## src/rtl/fetch_stage_if.sv

```systemverilog
// Line-fill bus between the fetch stage (master) and instruction memory (slave).
interface fetch_stage_if;
  logic         mem_req;
  logic [31:0]  mem_addr;
  logic         mem_ack;
  logic [127:0] mem_rdata;

  modport master (
    output mem_req,
    output mem_addr,
    input  mem_ack,
    input  mem_rdata
  );

  modport slave (
    input  mem_req,
    input  mem_addr,
    output mem_ack,
    output mem_rdata
  );
endinterface

```

## src/rtl/fetch_stage.sv

```systemverilog
// MIRI instruction-fetch stage: PC, 4-line x 16 B direct-mapped instruction
// cache, and a two-state miss handler that fills one line over req/ack.
module fetch_stage #(
  parameter logic [31:0] PC_RESET  = 32'h0000_1000,
  parameter logic [31:0] NOP_INSTR = 32'h0000_0000
) (
  input  logic          clk,
  input  logic          reset,
  input  logic          en_fetch,
  input  logic          branch_taken,
  input  logic [31:0]   branch_target,
  fetch_stage_if.master mem,
  output logic [31:0]   instruction,
  output logic [31:0]   pc_out,
  output logic          block_pipe_instr_cache
);

  typedef enum logic {RUN = 1'b0, REQ = 1'b1} state_t;

  state_t           state;
  logic [31:0]      pc;
  logic [31:4]      miss_line;   // line address of the outstanding miss
  logic [3:0]       valid;
  logic [31:6]      tag_q  [4];
  logic [3:0][31:0] data_q [4];

  logic [1:0]  idx;
  logic [1:0]  fill_idx;
  logic        hit;
  logic        fill;
  logic [31:0] hit_word;

  // Lookup: index = pc[5:4], tag = pc[31:6], word = pc[3:2].
  assign idx      = pc[5:4];
  assign hit      = valid[idx] && (tag_q[idx] == pc[31:6]);
  assign hit_word = data_q[idx][pc[3:2]];

  // A fill only happens while a request is outstanding; stray acks are ignored.
  assign fill     = (state == REQ) && mem.mem_ack;
  assign fill_idx = miss_line[5:4];

  // Only two states exist, so "RUN and miss" reduces to "not hit".
  assign block_pipe_instr_cache = (state == REQ) || !hit;

  // Address is derived from the latched miss line, so it cannot move during REQ.
  assign mem.mem_addr = {miss_line, 4'b0000};

  // Control FSM, PC and the registered instruction/pc_out outputs.
  // NOTE: every register here uses <= so all updates see pre-edge values;
  // mixing in = would make the result depend on statement order.
  always_ff @(posedge clk or negedge reset) begin
    if (!reset) begin
      state       <= RUN;
      pc          <= PC_RESET;
      pc_out      <= PC_RESET;
      instruction <= NOP_INSTR;
      miss_line   <= PC_RESET[31:4];
      valid       <= '0;
      mem.mem_req <= 1'b0;
    end else begin
      case (state)
        RUN: begin
          // A miss starts a fill even when fetch is stalled or redirected.
          if (!hit) begin
            state       <= REQ;
            miss_line   <= pc[31:4];
            mem.mem_req <= 1'b1;
          end
        end
        REQ: begin
          if (mem.mem_ack) begin
            state           <= RUN;
            valid[fill_idx] <= 1'b1;
            mem.mem_req     <= 1'b0;
          end
        end
        default: begin
          state       <= RUN;
          mem.mem_req <= 1'b0;
        end
      endcase

      // Redirect beats normal fetch; a fill in flight still lands on miss_line.
      if (branch_taken) begin
        pc          <= branch_target & ~32'h3;
        instruction <= NOP_INSTR;
      end else if (en_fetch) begin
        if (block_pipe_instr_cache) begin
          instruction <= NOP_INSTR;
        end else begin
          instruction <= hit_word;
          pc_out      <= pc;
          pc          <= pc + 32'd4;
        end
      end
    end
  end

  // Tag and data arrays, written when the memory returns the line.
  // NOTE: no reset on these arrays; the valid bits alone make stale
  // contents unreachable, and leaving them unreset keeps them RAM-mappable.
  always_ff @(posedge clk) begin
    if (fill) begin
      tag_q[fill_idx]  <= miss_line[31:6];
      data_q[fill_idx] <= mem.mem_rdata;
    end
  end

endmodule

```

## src/flat_wrapper.sv

```systemverilog
// flat-port wrapper written by rule: the top's interface ports become plain ports
module fetch_stage_flat 
#(
  parameter logic [31:0] PC_RESET  = 32'h0000_1000,
  parameter logic [31:0] NOP_INSTR = 32'h0000_0000
)
  (clk, reset, en_fetch, branch_taken, branch_target, instruction, pc_out, block_pipe_instr_cache, mem_mem_req, mem_mem_addr, mem_mem_ack, mem_mem_rdata);
  fetch_stage_if mem_i ();
  input  logic clk;
  input  logic reset;
  input  logic en_fetch;
  input  logic branch_taken;
  input  logic [31:0] branch_target;
  output logic [31:0] instruction;
  output logic [31:0] pc_out;
  output logic block_pipe_instr_cache;
  output wire logic [$bits(mem_i.mem_req)-1:0] mem_mem_req;
  output wire logic [$bits(mem_i.mem_addr)-1:0] mem_mem_addr;
  input wire logic [$bits(mem_i.mem_ack)-1:0] mem_mem_ack;
  input wire logic [$bits(mem_i.mem_rdata)-1:0] mem_mem_rdata;
  assign mem_mem_req = mem_i.mem_req;
  assign mem_mem_addr = mem_i.mem_addr;
  assign mem_i.mem_ack = mem_mem_ack;
  assign mem_i.mem_rdata = mem_mem_rdata;
  fetch_stage #(.PC_RESET(PC_RESET), .NOP_INSTR(NOP_INSTR)) u_core (.clk(clk), .reset(reset), .en_fetch(en_fetch), .branch_taken(branch_taken), .branch_target(branch_target), .mem(mem_i), .instruction(instruction), .pc_out(pc_out), .block_pipe_instr_cache(block_pipe_instr_cache));
endmodule
```

## config.mk

```make
export PLATFORM = asap7
export DESIGN_NAME = fetch_stage_flat
export DESIGN_NICKNAME = d
export VERILOG_FILES = /design/src/rtl/fetch_stage_if.sv /design/src/rtl/fetch_stage.sv /design/src/flat_wrapper.sv
export SDC_FILE = /design/constraint.sdc
export NUM_CORES = 1
export LEC_CHECK = 0
export ABC_AREA = 1
export BUFFER_PORTS_ARGS = -buffer_cell BUFx4_ASAP7_75t_R
export CAP_MARGIN = 20
export CORE_ASPECT_RATIO = 0.6
export CORE_MARGIN = 2.5
export CORE_UTILIZATION = 30
export CORNER = WC
export DETAILED_ROUTE_END_ITERATION = 7
export PLACE_DENSITY = 0.53
export SYNTH_ARGS = -nofsm -noshare
export SYNTH_HDL_FRONTEND = slang
export SYNTH_SLANG_ARGS = --single-unit
```

## constraint.sdc

```tcl
# times in ps, capacitances in fF
create_clock -name clk -period 530 [get_ports clk]
set_input_delay 26.5 -clock clk [delete_from_list [all_inputs] [get_ports clk]]
set_output_delay 26.5 -clock clk [all_outputs]
set_load 3 [all_outputs]
```

## asap7_excerpts/config.mk

```make
# Excerpt of asap7/config.mk
# A value set with ?= is a default, which the design's own settings replace.
export DONT_USE_CELLS          = *x1p*_ASAP7* *xp*_ASAP7*
export DONT_USE_CELLS          += SDF* ICG*
export IO_PLACER_H             ?= M4
export IO_PLACER_V             ?= M5
export MIN_ROUTING_LAYER       ?= M2
export MIN_CLK_ROUTING_LAYER   ?= M4
export MAX_ROUTING_LAYER       ?= M7
```

## asap7_excerpts/tech.lef

```lef
# Excerpt of asap7/lef/asap7_tech_1x_201209.lef
LAYER M2
  TYPE ROUTING ;
  DIRECTION HORIZONTAL ;
  WIDTH 0.018 ;
  PITCH 0.045 0.036 ;
END M2
LAYER M3
  TYPE ROUTING ;
  DIRECTION VERTICAL ;
  PITCH 0.036 ;
  WIDTH 0.018 ;
END M3
LAYER M4
  TYPE ROUTING ;
  DIRECTION HORIZONTAL ;
  PITCH 0.048 ;
  WIDTH 0.024 ;
END M4
LAYER M5
  TYPE ROUTING ;
  DIRECTION VERTICAL ;
  PITCH 0.048 ;
  WIDTH 0.024 ;
END M5
LAYER M6
  TYPE ROUTING ;
  DIRECTION HORIZONTAL ;
  PITCH 0.064 ;
  WIDTH 0.032 ;
END M6
LAYER M7
  TYPE ROUTING ;
  DIRECTION VERTICAL ;
  PITCH 0.064 ;
  WIDTH 0.032 ;
  TYPE ROUTING ;
  DIRECTION VERTICAL ;
END M7
# Excerpt of asap7/lef/asap7sc7p5t_28_R_1x_220121a.lef
SITE asap7sc7p5t
  CLASS CORE ;
  SIZE 0.054 BY 0.270 ;
END asap7sc7p5t
```

## asap7_excerpts/setRC.tcl

```tcl
# Excerpt of asap7/setRC.tcl
# kohm/um and fF/um, for estimates until the routed wires are extracted.
set_layer_rc -layer M2 -resistance 4.62311E-02 -capacitance 1.84542E-01
set_layer_rc -layer M3 -resistance 3.63251E-02 -capacitance 1.53955E-01
set_layer_rc -layer M4 -resistance 2.03083E-02 -capacitance 1.89434E-01
set_layer_rc -layer M5 -resistance 1.93005E-02 -capacitance 1.71593E-01
set_layer_rc -layer M6 -resistance 1.18619E-02 -capacitance 1.76146E-01
set_layer_rc -layer M7 -resistance 1.25311E-02 -capacitance 1.47030E-01
set_wire_rc -signal -resistance 3.23151E-02 -capacitance 1.73323E-01
set_wire_rc -clock -resistance 5.13971E-02 -capacitance 1.44549E-01
```

## asap7_excerpts/cells.lib

```liberty
/* Parts of the Liberty data used for synthesis and timing (excerpt, values as in the source).
   Cells: for some kinds of gate, the type with the most instances after synthesis of run 1. Some
   cells of the worst setup path after synthesis of run 1 are included. Some of that path's arcs
   have their delay table, with only the index points near the path's slews and loads. Further
   tables are examples, with their first few index points only. All files have the units and
   conditions of the first. Everything else is left out. */
/* asap7/lib/NLDM/asap7sc7p5t_AO_RVT_SS_nldm_211120.lib.gz */
library (asap7sc7p5t_AO_RVT_SS_nldm_211120) {
  delay_model : table_lookup;
  capacitive_load_unit (1,ff);
  leakage_power_unit : "1pW";
  time_unit : "1ps";
  voltage_unit : "1V";
  nom_temperature : 100;
  nom_voltage : 0.63;
  operating_conditions (PVT_0P63V_100C) {
    process : 1;
    temperature : 100;
    voltage : 0.63;
  }
  cell (AO21x1_ASAP7_75t_R) {
    area : 0.08748;
    leakage_power () {
      value : 1595.57;
    }
    pin (Y) {
      direction : output;
      function : "(A1 * A2) + (B)";
      max_capacitance : 46.08;
    }
    pin (A1) {
      direction : input;
      capacitance : 0.514506;
    }
    pin (A2) {
      direction : input;
      capacitance : 0.528252;
    }
    pin (B) {
      direction : input;
      capacitance : 0.529141;
    }
  }
}
/* asap7/lib/NLDM/asap7sc7p5t_INVBUF_RVT_SS_nldm_220122.lib.gz */
library (asap7sc7p5t_INVBUF_RVT_SS_nldm_211120) {
  lu_table_template (delay_template_7x7_x1) {
    variable_1 : input_net_transition;
    variable_2 : total_output_net_capacitance;
  }
  cell (BUFx12f_ASAP7_75t_R) {
    area : 0.26244;
    pin (Y) {
      direction : output;
      function : "A";
      max_capacitance : 368.64;
      timing () {
        related_pin : "A";
        timing_sense : positive_unate;
        timing_type : combinational;
        cell_rise (delay_template_7x7_x1) {
          index_1 ("10, 20, 40, 80");
          index_2 ("5.76, 11.52, 23.04");
          values ( \
            "22.8209, 26.7596, 33.6961", \
            "26.4584, 30.3715, 37.3318", \
            "32.95, 36.8993, 43.8158", \
            "42.113, 46.1799, 53.2984" \
          );
        }
      }
    }
    pin (A) {
      direction : input;
      capacitance : 2.17579;
    }
  }
  cell (BUFx2_ASAP7_75t_R) {
    area : 0.0729;
    leakage_power () {
      value : 1885.9;
    }
    pin (Y) {
      direction : output;
      function : "A";
      max_capacitance : 92.16;
    }
    pin (A) {
      direction : input;
      capacitance : 0.5065;
    }
  }
}
/* asap7/lib/NLDM/asap7sc7p5t_OA_RVT_SS_nldm_211120.lib.gz */
library (asap7sc7p5t_OA_RVT_SS_nldm_211120) {
  lu_table_template (delay_template_7x7_x1) {
    variable_1 : input_net_transition;
    variable_2 : total_output_net_capacitance;
  }
  cell (OAI21x1_ASAP7_75t_R) {
    area : 0.11664;
    pin (Y) {
      direction : output;
      function : "(!A1 * !A2) + (!B)";
      max_capacitance : 46.08;
      timing () {
        related_pin : "A1";
        timing_sense : negative_unate;
        timing_type : combinational;
        cell_fall (delay_template_7x7_x1) {
          index_1 ("20, 40");
          index_2 ("0.72, 1.44");
          values ( \
            "14.4147, 17.9204", \
            "17.9391, 22.0894" \
          );
        }
      }
    }
    pin (A1) {
      direction : input;
      capacitance : 1.02824;
    }
    pin (A2) {
      direction : input;
      capacitance : 0.874367;
    }
    pin (B) {
      direction : input;
      capacitance : 1.16756;
    }
  }
}
/* asap7/lib/NLDM/asap7sc7p5t_SEQ_RVT_SS_nldm_220123.lib */
library (asap7sc7p5t_SEQ_RVT_SS_nldm_220123) {
  power_lut_template (passive_power_template_7x1) {
    variable_1 : input_transition_time;
  }
  cell (DFFHQNx1_ASAP7_75t_R) {
    area : 0.2916;
    leakage_power () {
      value : 3148.24;
    }
    pin (QN) {
      direction : output;
      function : "IQN";
      max_capacitance : 46.08;
    }
    pin (CLK) {
      direction : input;
      capacitance : 0.446638;
      internal_power () {
        when : "(!D * !QN)";
        fall_power (passive_power_template_7x1) {
          index_1 ("5, 10, 20");
          values ( \
            "0.451302, 0.449199, 0.445102" \
          );
        }
      }
    }
    pin (D) {
      direction : input;
      capacitance : 0.524726;
    }
    ff (IQN,IQNN) {
      clocked_on : "CLK";
      next_state : "!D";
    }
  }
}
/* asap7/lib/NLDM/asap7sc7p5t_SIMPLE_RVT_SS_nldm_211120.lib.gz */
library (asap7sc7p5t_SIMPLE_RVT_SS_nldm_211120) {
  lu_table_template (delay_template_7x7_x1) {
    variable_1 : input_net_transition;
    variable_2 : total_output_net_capacitance;
  }
  power_lut_template (power_template_7x7_x1) {
    variable_1 : input_transition_time;
    variable_2 : total_output_net_capacitance;
  }
  cell (NAND2x1_ASAP7_75t_R) {
    area : 0.08748;
    leakage_power () {
      value : 1019.9;
    }
    pin (Y) {
      direction : output;
      function : "(!A) + (!B)";
      max_capacitance : 46.08;
      timing () {
        related_pin : "A";
        timing_sense : negative_unate;
        timing_type : combinational;
        cell_rise (delay_template_7x7_x1) {
          index_1 ("20, 40");
          index_2 ("0.72, 1.44, 2.88, 5.76");
          values ( \
            "20.3222, 25.1208, 34.5319, 53.1347", \
            "27.0473, 32.5429, 42.1174, 60.3528" \
          );
        }
      }
    }
    pin (A) {
      direction : input;
      capacitance : 0.924899;
    }
    pin (B) {
      direction : input;
      capacitance : 0.924444;
    }
  }
  cell (NOR2x1_ASAP7_75t_R) {
    area : 0.08748;
    leakage_power () {
      value : 1352.53;
    }
    pin (Y) {
      direction : output;
      function : "(!A * !B)";
      max_capacitance : 46.08;
      timing () {
        related_pin : "B";
        timing_sense : negative_unate;
        timing_type : combinational;
        cell_fall (delay_template_7x7_x1) {
          index_1 ("10, 20, 40");
          index_2 ("0.72, 1.44, 2.88");
          values ( \
            "11.8605, 15.5936, 22.746", \
            "15.4593, 19.281, 26.4083", \
            "20.5977, 25.8017, 33.9297" \
          );
        }
      }
      internal_power () {
        related_pin : "B";
        rise_power (power_template_7x7_x1) {
          index_1 ("5, 10, 20");
          index_2 ("0.72, 1.44, 2.88");
          values ( \
            "0.179063, 0.181669, 0.1831", \
            "0.174262, 0.177388, 0.180003", \
            "0.170389, 0.172932, 0.176836" \
          );
        }
      }
    }
    pin (A) {
      direction : input;
      capacitance : 0.940205;
    }
    pin (B) {
      direction : input;
      capacitance : 0.955654;
    }
  }
}
```

# Use of the excerpt's cells after synthesis of run 1
[synth_cells_by_type]
columns = ["cell", "count", "area_um2"]
rows = [
  ["NOR2x1", 801, 70.071],
  ["AO21x1", 670, 58.612],
  ["NAND2x1", 627, 54.850],
  ["DFFHQNx1", 616, 179.626],
  ["BUFx2", 268, 19.537],
  ["OAI21x1", 195, 22.745],
  ["BUFx12f", 8, 2.100],
  ["types not in the excerpt (32)", 959, 130.666],
  ["total", 4144, 538.206],
]

# Cell delays on the worst setup path before layout of run 1
# Ideal clock, no wire load.
[synth_launch]
path_kind = "reg2reg"
launch_clk_at_ps = 0.0
[synth_arcs]
columns = ["cell", "pins", "edge_in_out", "input_transition_ps", "load_cap_fF", "arc_delay_ps"]
rows = [
  ["DFFASRHQNx1", "CLK->QN", "rise->fall", 0.0, 1.12, 83.7],
  ["BUFx6f", "A->Y", "fall->fall", 40.5, 6.44, 39.9],
  ["INVx3", "A->Y", "fall->rise", 18.7, 2.76, 15.7],
  ["BUFx12f", "A->Y", "rise->rise", 18.4, 11.71, 29.9],
  ["BUFx12f", "A->Y", "rise->rise", 21.3, 9.21, 29.2],
  ["NOR2x1", "B->Y", "rise->fall", 18.3, 1.81, 20.5],
  ["NOR2x1", "A->Y", "fall->rise", 34.4, 1.03, 23.5],
  ["OAI21x1", "A1->Y", "rise->fall", 26.0, 0.89, 16.4],
  ["NAND2x1", "A->Y", "fall->rise", 34.1, 0.96, 26.8],
  ["NOR2x1", "B->Y", "rise->fall", 29.0, 0.89, 18.8],
  ["NAND2x1", "A->Y", "fall->rise", 21.5, 2.08, 29.8],
  ["NOR2x1", "A->Y", "rise->fall", 40.9, 0.92, 25.2],
  ["NAND2x1", "B->Y", "fall->rise", 23.9, 1.65, 25.1],
  ["NOR3x1", "C->Y", "rise->fall", 34.7, 2.76, 37.4],
  ["NAND2x1", "B->Y", "fall->rise", 44.7, 1.71, 32.4],
  ["BUFx6f", "A->Y", "rise->rise", 45.8, 8.99, 41.6],
  ["BUFx6f", "A->Y", "rise->rise", 28.1, 8.74, 36.0],
  ["OAI21x1", "A2->Y", "rise->fall", 27.1, 0.89, 17.2],
  ["NAND2x1", "A->Y", "fall->rise", 28.5, 0.53, 21.8],
]
[synth_capture]
arrival_time_ps = 571.0
required_time_ps = 493.4
slack_ps = -77.6

==> results_dict.tcl, run 1 <==
set metrics [dict create \
    ys_types 39 \
    grt_max_degree 72 \
    fin_skew_ps 15.06 \
    start_kind "flop" \
    dp.cells 4952 \
    die_h_um 37.81 \
    ant_nets 0 \
    finish.utilization_pct 37.47 \
    endpoint_kind "flop" \
    synth-main-ff-cell "DFFHQNx1" \
    worst_hold_slack_ps 8.710 \
    dieWidth_um 59.68 \
    core_um2 1769 \
    routed_wl_um 15210 \
    syn_inst 4144 \
    diodes 0 \
    setup_tns_ps -18856 \
    path_buf_inv 7 \
    htree_num_levels 2 \
    worstSetupStartpoint "u_core.pc[4]" \
    clk_pin_slew_ps 25 \
    status "finished, violations left" \
    vias_per_cell 7.204 \
    areaGrowthSynthToFinish_pct 23.15 \
    layout.cells.non_filler 5581 \
    cts_inserted_buffers 42 \
    wl_per_cell_um 2.725 \
    path_max_fanout 8 \
    path_cells "BUFx6f > INVx13 > BUFx12f > BUFx2 > NOR2x1 > NOR2x1 > OAI21x1 > AOI22x1 > NAND2x1 > INVx1 > NAND2x1 > NOR3x2 > AOI21x1 > BUFx6f > BUFx10 > NAND2x2 > NAND2x1" \
    yosysSeqAreaShare_pct 42.25 \
    syn_avg_cell_area_um2 0.1299 \
    vias 40200 \
    gr-usage-all-layers_pct 7.799 \
    finalPower_uw 6026 \
    nets 5351 \
    cts_buffer_depth 3 \
    syn_area_um2 538.2 \
    synth-async-reset-ratio_pct 16.98 \
    critical_path_class "flop to flop" \
    port_buffers 254 \
    cp.arrival_ps 796 \
    drt_iter0_markers 794 \
    clock_latency_ps 125 \
    grt_pass1_vias 34930 \
    place_hpwl_um 10750 \
    post-route-period-util_pct 133.1 \
    relSlewSlack_pct 15.84 \
    synth_warnings 1 \
    yosysTopAreaCell "DFFHQNx1" \
    worstHoldPathType "input pin to flop" \
    start_util_pct 30.43 \
    cts_sinks 742 \
    critical_path.top_delay_family "buffers and inverters" \
    die_area_um2 2256 \
    path_common_cell "NAND2x1" \
    crit-reg2reg-launch "u_core.pc[4]" \
    regToRegSetupSlack_ps -176 \
    cpPeakStageDelay_ps 115 \
    fin_ws_ps -175.5 \
    num_rows 120 \
    worst_pin_slew_ps 269.3 \
    hold_path_depth 5 \
    grt_overflow_total 0 \
    rsz0062_at_grt "true" \
    tritoncts "done" \
    setup_viol 123 \
    power_leakage_uw 7.462 \
    pin_count 263 \
    ff2ff_path_depth 17 \
    slew_viol_final 0 \
    ys_ff_latch 742 \
    finalHoldViolCount 0 \
    drc 0 \
    cp_data_required_time_ps 621 \
    synth_common_cells "NOR2x1 (801), AO21x1 (670), NAND2x1 (627)" \
    violations "negative setup slack" \
    layout-drive-gt1-share_pct 26.88 \
    ys_top_cells_by_area "DFFHQNx1 (33%), NOR2x1 (13%), AO21x1 (11%)" \
    grt_pass1_wl_um 21950 \
    r2r_end "u_core.pc[4]" \
    yosysMostFrequentCell "NOR2x1" \
    timing.max_cap.violations 0 \
    peakVddDrop_mv 3.318 \
    fmax_mhz 1417 \
    power.density_nw_per_um2 9092 \
    crit_path_end "u_core.pc[4]" \
    period_needed_ps 705.5 \
    cts-root-buf "BUFx16f" \
    yosysTopAreaCellShare_pct 33.37 \
    n_fill_cell 8575 \
    gp_congestion 0.5734 \
    first_pass_iters 4 \
    cp.depth 17 \
    critPathSlowestCell "DFFASRHQNx1" \
]
## cells in the final DEF (no fill, tap or decap), types with 3 or more instances in the layout
cell,synthesis,layout
NOR2x1,801,775
BUFx2,268,750
AO21x1,670,670
DFFHQNx1,616,616
NAND2x1,627,580
BUFx4,2,252
INVx1,230,227
AOI21x1,202,202
OAI21x1,195,195
AO32x1,128,128
DFFASRHQNx1,126,126
TIEHIx1,1,126
BUFx6f,16,72
BUFx3,14,59
NAND2x2,3,50
BUFx24,0,40
AO22x1,38,38
OR3x1,37,37
AOI221x1,32,32
NAND3x1,30,29
NOR2x2,1,27
BUFx12f,8,23
BUFx5,0,23
OR2x2,22,22
AND3x1,17,16
AND2x2,16,15
BUFx10,0,11
INVx3,1,9
BUFx4f,11,9
OA21x2,7,7
TIELOx1,1,6
XOR2x2,5,5
BUFx16f,0,5
NOR3x1,6,4
INVx2,1,4
OAI22x1,3,3
INVx8,0,3
BUFx8,0,3
## flip-flops by register name, summed over array words and instances (netlist names)
name,cells
u_core.data_q,512
u_core.instruction,32
u_core.mem.mem_req,1
u_core.miss_line,28
u_core.pc,30
u_core.pc_out,30
u_core.state,1
u_core.tag_q,104
u_core.valid,4
## worst reg2reg max path, stage delays in order, from the launching register on
cell	delay [ps]
DFFASRHQNx1	115
BUFx6f	63
INVx13	25
BUFx12f	37
BUFx2	31
NOR2x1	16
NOR2x1	26
OAI21x1	26
AOI22x1	25
NAND2x1	40
INVx1	24
NAND2x1	37
NOR3x2	47
AOI21x1	39
BUFx6f	42
BUFx10	40
NAND2x2	18
NAND2x1	23
## timing repair
action                                  4_1_cts  5_1_grt
pin swaps                                    20       42
hold buffers                                516        0
gates cloned                                 10        6
setup buffers                                 6       14
hold endpoints to repair                    613        0
endpoints found under the setup margin      123      236
## metrics by stage
| step | instance area (µm²) | setup WS [ps] |
|---|---|---|
| after detailed placement | 590.9 | -148.3 |
| after CTS | 656.5 | -158.7 |
| after global placement | 590.9 | -143.8 |
| final | 662.8 | -175.5 |
| after global routing | 662.8 | -190.9 |
| after floorplan | 547.9 | -66.70 |
## worst min path at each step
stage                                 endpoint         startpoint  slack [ps]
after floorplan           u_core.miss_line[12]              reset         -16
after global placement        u_core.pc_out[4]              reset          62
after detailed placement      u_core.pc_out[4]              reset          60
after CTS                 u_core.data_q[0][16]  mem_mem_rdata[16]      0.0003
after global routing              u_core.state        mem_mem_ack           1
final                             u_core.state        mem_mem_ack           9
## kinds of logic (layout without fill, tap and decap cells)
logic type             Yosys count  in the layout  share of synthesized area (%)
flip-flops                     742            742                          42.25
buffers and inverters          552           1497                          6.870
XOR/XNOR                         5              5                         0.1490
AND/OR/NAND/NOR               1566           1566                          26.04
AO/OA/AOI/OAI                 1277           1277                          24.68
other                            2            132                        0.01625
## metal layers
| metal | global-route usage (%) | routed length, µm | vias to the layer above |
|---|---|---|---|
| M1 | - | - | 15600 |
| M2 | 20.41 | 6866 | 22490 |
| M3 | 13.41 | 6367 | 1805 |
| M4 | 2.512 | 1362 | 315 |
| M5 | 2.069 | 614 | 0 |
| M6 | 0 | 0 | 0 |
| M7 | 0 | 0 | - |
## layout make-up
cell class	count	area (µm²)	share of cell area [%]
inverters	233	10.79	1.628
repair buffers	1185	106.2	16.03
clock inverters	15	1.852	0.2794
repair inverters	2	0.2916	0.04399
tie cells	132	5.774	0.8711
flip-flops and latches	742	227.4	34.31
well taps	362	10.56	1.593
multi-input cells	2848	278.5	42.01
clock buffers	62	21.46	3.238
## where the power goes
part	switching, µW	total [µW]	leakage [µW]	internal (µW)
clock	487	1210	0.499	722
sequential	458	2680	2.13	2220
combinational	962	2140	4.83	1170
total	1910	6030	7.46	4110
Power figures use the tool's default switching activity.
==> run 2: changes to the inputs <==
- BUFFER_PORTS_ARGS: -buffer_cell BUFx4_ASAP7_75t_R -> default
- DONT_BUFFER_PORTS: default -> 1
- PLACE_DENSITY: 0.53 -> 0.52
==> results_dict.tcl, run 2 (synthesis results as in run 1) <==
set metrics [dict create \
    status "finished, violations left" \
    violations "negative setup slack" \
    mostFrequentLayoutCell "BUFx2" \
    start_kind "flop" \
    routed_wl_um 15510 \
    m2Wirelength_um 6937 \
    fin_skew_ps 15.03 \
    p_sw_share_pct 31.71 \
    die_area_um2 2256 \
    rsz0062_at_grt "true" \
    gp_congestion 0.5656 \
    biggestRegsByFlops "u_core.data_q (512), u_core.tag_q (104), u_core.instruction (32)" \
    drc 0 \
    cts_buffer_depth 3 \
    ant_nets 0 \
    top_register "u_core.data_q" \
    relSlewSlack_pct 17.69 \
    finalHoldViolCount 0 \
    largest_register_ff_count 512 \
    clk_pin_slew_ps 22 \
    layout.cells.non_filler 5578 \
    crit-reg2reg-launch "u_core.pc[5]" \
    peakVddDrop_mv 3.488 \
    wl_per_cell_um 2.781 \
    setup_tns_ps -16629 \
    worst_hold_slack_ps 16.85 \
    wl_m4_um 1513 \
    fin_ws_ps -150.9 \
    switching_power_uw 1916 \
    first_pass_iters 6 \
    hold_path_depth 3 \
    cp_data_required_time_ps 621 \
    intPower_uw 4119 \
    grt_pass1_vias 35120 \
    die_h_um 37.81 \
    power.density_nw_per_um2 9221 \
    path_common_cell "NAND2x1" \
    layout-drive-gt1-share_pct 26.50 \
    endpoint_kind "flop" \
    pin_count 263 \
    htree_num_levels 2 \
    vias_per_cell 7.283 \
    grt_pass1_wl_um 22300 \
    cts_sinks 742 \
    place_hpwl_um 10700 \
    start_util_pct 30.43 \
    period_needed_ps 680.9 \
    critical_path_class "flop to flop" \
    nets 5346 \
    dieWidth_um 59.68 \
    cts_inserted_buffers 43 \
    port_buffers 0 \
    diodes 0 \
    path_cells "BUFx6f > CKINVDCx16 > BUFx6f > AOI21x1 > OAI21x1 > NAND2x1 > AND2x2 > NAND2x1 > NOR2x1 > NAND2x1 > NOR3x2 > NAND2x2 > BUFx6f > OAI21x1 > NAND2x1" \
    grt_overflow_total 0 \
    combPwrFrac_pct 35.6 \
    wl_m3_um 6627 \
    grt_max_degree 83 \
    worstSetupStartpoint "u_core.pc[5]" \
    fmax_mhz 1469 \
    dp.cells 4723 \
    cpPeakStageDelay_ps 93 \
    num_rows 120 \
    finish.utilization_pct 37.05 \
    p_seq_share_pct 44.3 \
    cts-root-buf "BUFx16f" \
    timing.max_cap.violations 0 \
    clockPowerShare_pct 20.1 \
    gr-usage-all-layers_pct 7.938 \
    ff2ff_path_depth 15 \
    setup_viol 123 \
    tritoncts "done" \
    critPathSlowestCell "DFFASRHQNx1" \
    worstHoldPathType "input pin to flop" \
    drt_iter0_markers 756 \
    post-route-period-util_pct 128.5 \
    areaGrowthSynthToFinish_pct 21.75 \
    path_max_fanout 46 \
    worst_pin_slew_ps 263.4 \
    vias 40630 \
    final_cell_mix "BUFx2 (1006), NOR2x1 (774), AO21x1 (670), DFFHQNx1 (616), NAND2x1 (597)" \
    cp.arrival_ps 772 \
    power_leakage_uw 7.166 \
    min_from "en_fetch" \
    core_um2 1769 \
    clock_latency_ps 126 \
    slew_viol_final 0 \
]
## run 2: changes by cell type in the layout (fill, tap and decap cells not counted), sizes merged
| cell | previous run | this run |
|---|---|---|
| CKINVDC | 3 | 4 |
| INV | 247 | 243 |
## run 2: final cells by class
class                           instances  area [µm²]
Multi-Input combinational cell       2848       277.2
Tap cell                              362       10.56
Timing Repair inverter                  3      0.4957
Tie cell                              132       5.774
Inverter                              233       11.02
Sequential cell                       742       227.4
Clock inverter                         11       1.458
Clock buffer                           69       21.94
Fill cell                            8488        1114
Timing Repair Buffer                 1178       99.41
## run 2: final timing paths
| kind | to | slack (ps) |
|---|---|---|
| min in group asynchronous | u_core.miss_line[12] | 20 |
| max | u_core.pc_out[28] | -151 |
| min | u_core.instruction[23] | 17 |
| max in group asynchronous | u_core.pc_out[12] | 333 |
| min reg2reg | u_core.pc_out[2] | 98 |
| max reg2reg | u_core.pc_out[28] | -151 |
## run 2: routing by layer
layer  vias to the layer above  global-route usage (%)
M1                       15590                       -
M2                       22770                   20.83
M3                        1959                   14.17
M4                         299                   2.490
M5                           4                   1.411
M6                           0                       0
M7                           -                       0
## run 2: stage by stage
step | setup WS [ps] | area (µm²) | total power, µW
6_report | -150.9 | 655.3 | 6043
5_1_grt | -170.6 | 655.3 | 6253
4_1_cts | -140.7 | 652.8 | 6047
3_5_place_dp | -153.0 | 566.8 | 4630
3_3_place_gp | -152.4 | 566.8 | 4627
2_1_floorplan | -66.70 | 547.9 | 4295
## run 2: timing repair
action	in CTS	in global routing
setup buffers	19	4
hold buffers	738	0
cloned	12	2
hold endpoints to repair	732	0
pin swaps	21	35
endpoints found under the setup margin	123	228
## run 2: power by group through the flow
stage	Sequential (µW)	Clock [µW]	Combinational, µW
2_1_floorplan	2690	0	1600
3_3_place_gp	2720	0	1910
3_5_place_dp	2710	0	1920
4_1_cts	2680	1230	2140
5_1_grt	2710	1270	2270
6_report	2680	1210	2150
## run 2: critical path: cells and delay by family, from the launching register on
| kind | cells | cell delay [ps] |
|---|---|---|
| flops | 1 | 93 |
| compound gates | 3 | 54 |
| simple gates | 8 | 266 |
| buf+inv | 4 | 182 |
==> run 3: changes to the inputs <==
- CORE_UTILIZATION: 30 -> 58
- PLACE_DENSITY: 0.52 -> 0.83
==> results_dict.tcl, run 3 (synthesis results as in run 1) <==
set metrics [dict create \
    status "finished, violations left" \
    violations "negative hold slack, negative setup slack" \
    first_pass_iters 4 \
    crit-reg2reg-launch "u_core.pc[5]" \
    vias_per_cell 7.711 \
    rsz0062_at_grt "true" \
    top_register "u_core.data_q" \
    biggestRegsByFlops "u_core.data_q (512), u_core.tag_q (104), u_core.instruction (32)" \
    cpPeakStageDelay_ps 95 \
    layout.cells.non_filler 5622 \
    htree_num_levels 2 \
    path_common_cell "NAND2x1" \
    nets 5540 \
    fin_area_um2 657.8 \
    switching_power_uw 1979 \
    setup_tns_ps -17825 \
    cp_data_required_time_ps 630 \
    finalHoldViolCount 61 \
    core_um2 911.6 \
    worst_hold_slack_ps -83.66 \
    start_kind "flop" \
    cts_sinks 742 \
    die_area_um2 1268 \
    final_cell_mix "BUFx2 (1211), NOR2x1 (782), AO21x1 (670), DFFHQNx1 (616), NAND2x1 (593)" \
    finish.utilization_pct 72.16 \
    path_max_fanout 14 \
    fmax_mhz 1450 \
    grt_overflow_total 0 \
    p_seq_share_pct 45.9 \
    clock_latency_ps 149 \
    vias 43350 \
    dieWidth_um 44.33 \
    critPathSlowestCell "DFFASRHQNx1" \
    timing.max_cap.violations 0 \
    layout-drive-gt1-share_pct 28.99 \
    critical_path_class "flop to flop" \
    dp_slack_ps -137.0 \
    worstSetupStartpoint "u_core.pc[5]" \
    n_fill_cell 3659 \
    fin_ws_ps -159.6 \
    areaGrowthSynthToFinish_pct 22.22 \
    mostFrequentLayoutCell "BUFx2" \
    power_leakage_uw 7.221 \
    p_sw_share_pct 33.61 \
    fin_skew_ps 20.95 \
    slew_viol_final 0 \
    port_buffers 0 \
    peakVddDrop_mv 4.334 \
    worst_pin_slew_ps 301.3 \
    combPwrFrac_pct 37.5 \
    place_hpwl_um 9230 \
    pin_count 263 \
    dpl_cell_area_um2 558.8 \
    clockPowerShare_pct 16.5 \
    tritoncts "done" \
    endpoint_kind "flop" \
    relSlewSlack_pct 5.838 \
    grt_pass1_wl_um 22210 \
    worstHoldPathType "input pin to flop" \
    cp.arrival_ps 790 \
    start_util_pct 59.04 \
    largest_register_ff_count 512 \
    path_cells "BUFx6f > BUFx12f > BUFx2 > OAI21x1 > NOR2x1 > OAI21x1 > NAND2x1 > NOR2x1 > NAND2x1 > INVx1 > NAND2x1 > NOR3x1 > AOI21x1 > BUFx6f > BUFx4f > NAND2x2 > NAND2x2" \
    gp_congestion 0.6183 \
    drc 0 \
    setup_viol 123 \
    min_from "branch_taken" \
    wl_per_cell_um 2.684 \
    drt_iter0_markers 1173 \
    routed_wl_um 15090 \
    cts-root-buf "BUFx8" \
    intPower_uw 3902 \
    ant_nets 0 \
    die_h_um 28.60 \
    num_rows 86 \
    power.density_nw_per_um2 8952 \
    cts_inserted_buffers 39 \
    post-route-period-util_pct 130.1 \
    diodes 0 \
    grt_pass1_vias 39130 \
    dp.cells 4532 \
    grt_max_degree 125 \
    period_needed_ps 689.6 \
    clk_pin_slew_ps 24 \
    cts_buffer_depth 3 \
    gr-usage-all-layers_pct 13.59 \
]
## run 3: cell count changes in the layout (fill, tap and decap cells not counted), moves of 10 or more
cell / change
BUFx2: +205
BUFx24: -35
BUFx16f: +29
BUFx12f: -11
BUFx6f: +10
## run 3: critical path, delay by kind of cell, from the launching register on
| kind | cells | cell delay [ps] |
|---|---|---|
| AOI/OAI and AO/OA | 3 | 77 |
| buffers and inverters | 6 | 234 |
| DFF | 1 | 95 |
| and+or+nand+nor | 8 | 219 |
## run 3: cell type report
class	instances	area, µm²	share of cell area (%)
Clock inverter	12	1.881	0.2859
Timing Repair Buffer	1376	112.9	17.16
Tap cell	216	6.299	0.9575
Timing Repair inverter	3	0.3208	0.04876
Sequential cell	742	227.4	34.57
Inverter	233	10.83	1.647
Clock buffer	60	15.60	2.372
Tie cell	132	5.774	0.8777
Multi-Input combinational cell	2848	276.8	42.09
## run 3: layer usage
layer | vias up | global-route usage (%) | share of wire [%] | routed length, µm
M1 | 15980 | - | - | -
M2 | 22850 | 30.67 | 31 | 4706
M3 | 3993 | 26.50 | 47 | 7073
M4 | 513 | 5.913 | 18 | 2703
M5 | 20 | 3.312 | 3.8 | 576
M6 | 2 | 0.1730 | 0.16 | 24
M7 | - | 0.02180 | 0.013 | 2
## run 3: final timing paths
kind / to / slack [ps] / cells past startpoint
max: u_core.pc[4] / -160 / 17
min: u_core.pc[28] / -84 / 3
max in group asynchronous: u_core.instruction[31] / 353 / 8
max reg2reg: u_core.pc[4] / -160 / 17
min reg2reg: u_core.pc_out[2] / 88 / 1
min in group asynchronous: u_core.pc[12] / 30 / 7
## run 3: per-stage QoR
stage,total power (µW),hold WS [ps]
detailed placement,4599,3.118
global route,6034,-95.89
global placement,4567,3.665
finish,5888,-83.66
CTS,5771,-103.5
floorplan,4295,-16.34
## run 3: power by group through the flow
stage,combinational [µW],clock (µW),sequential [µW]
6_report,2210,973,2700
5_1_grt,2300,1010,2730
4_1_cts,2130,963,2680
3_5_place_dp,1880,0,2720
3_3_place_gp,1850,0,2720
2_1_floorplan,1600,0,2690
## run 3: what timing repair did
item / in CTS / in global routing
hold buffers: 927 / 53
setup buffers: 15 / 5
cloned: 11 / 4
hold endpoints to repair: 733 / 80
pin swaps: 30 / 31
setup endpoints to repair: 123 / 123
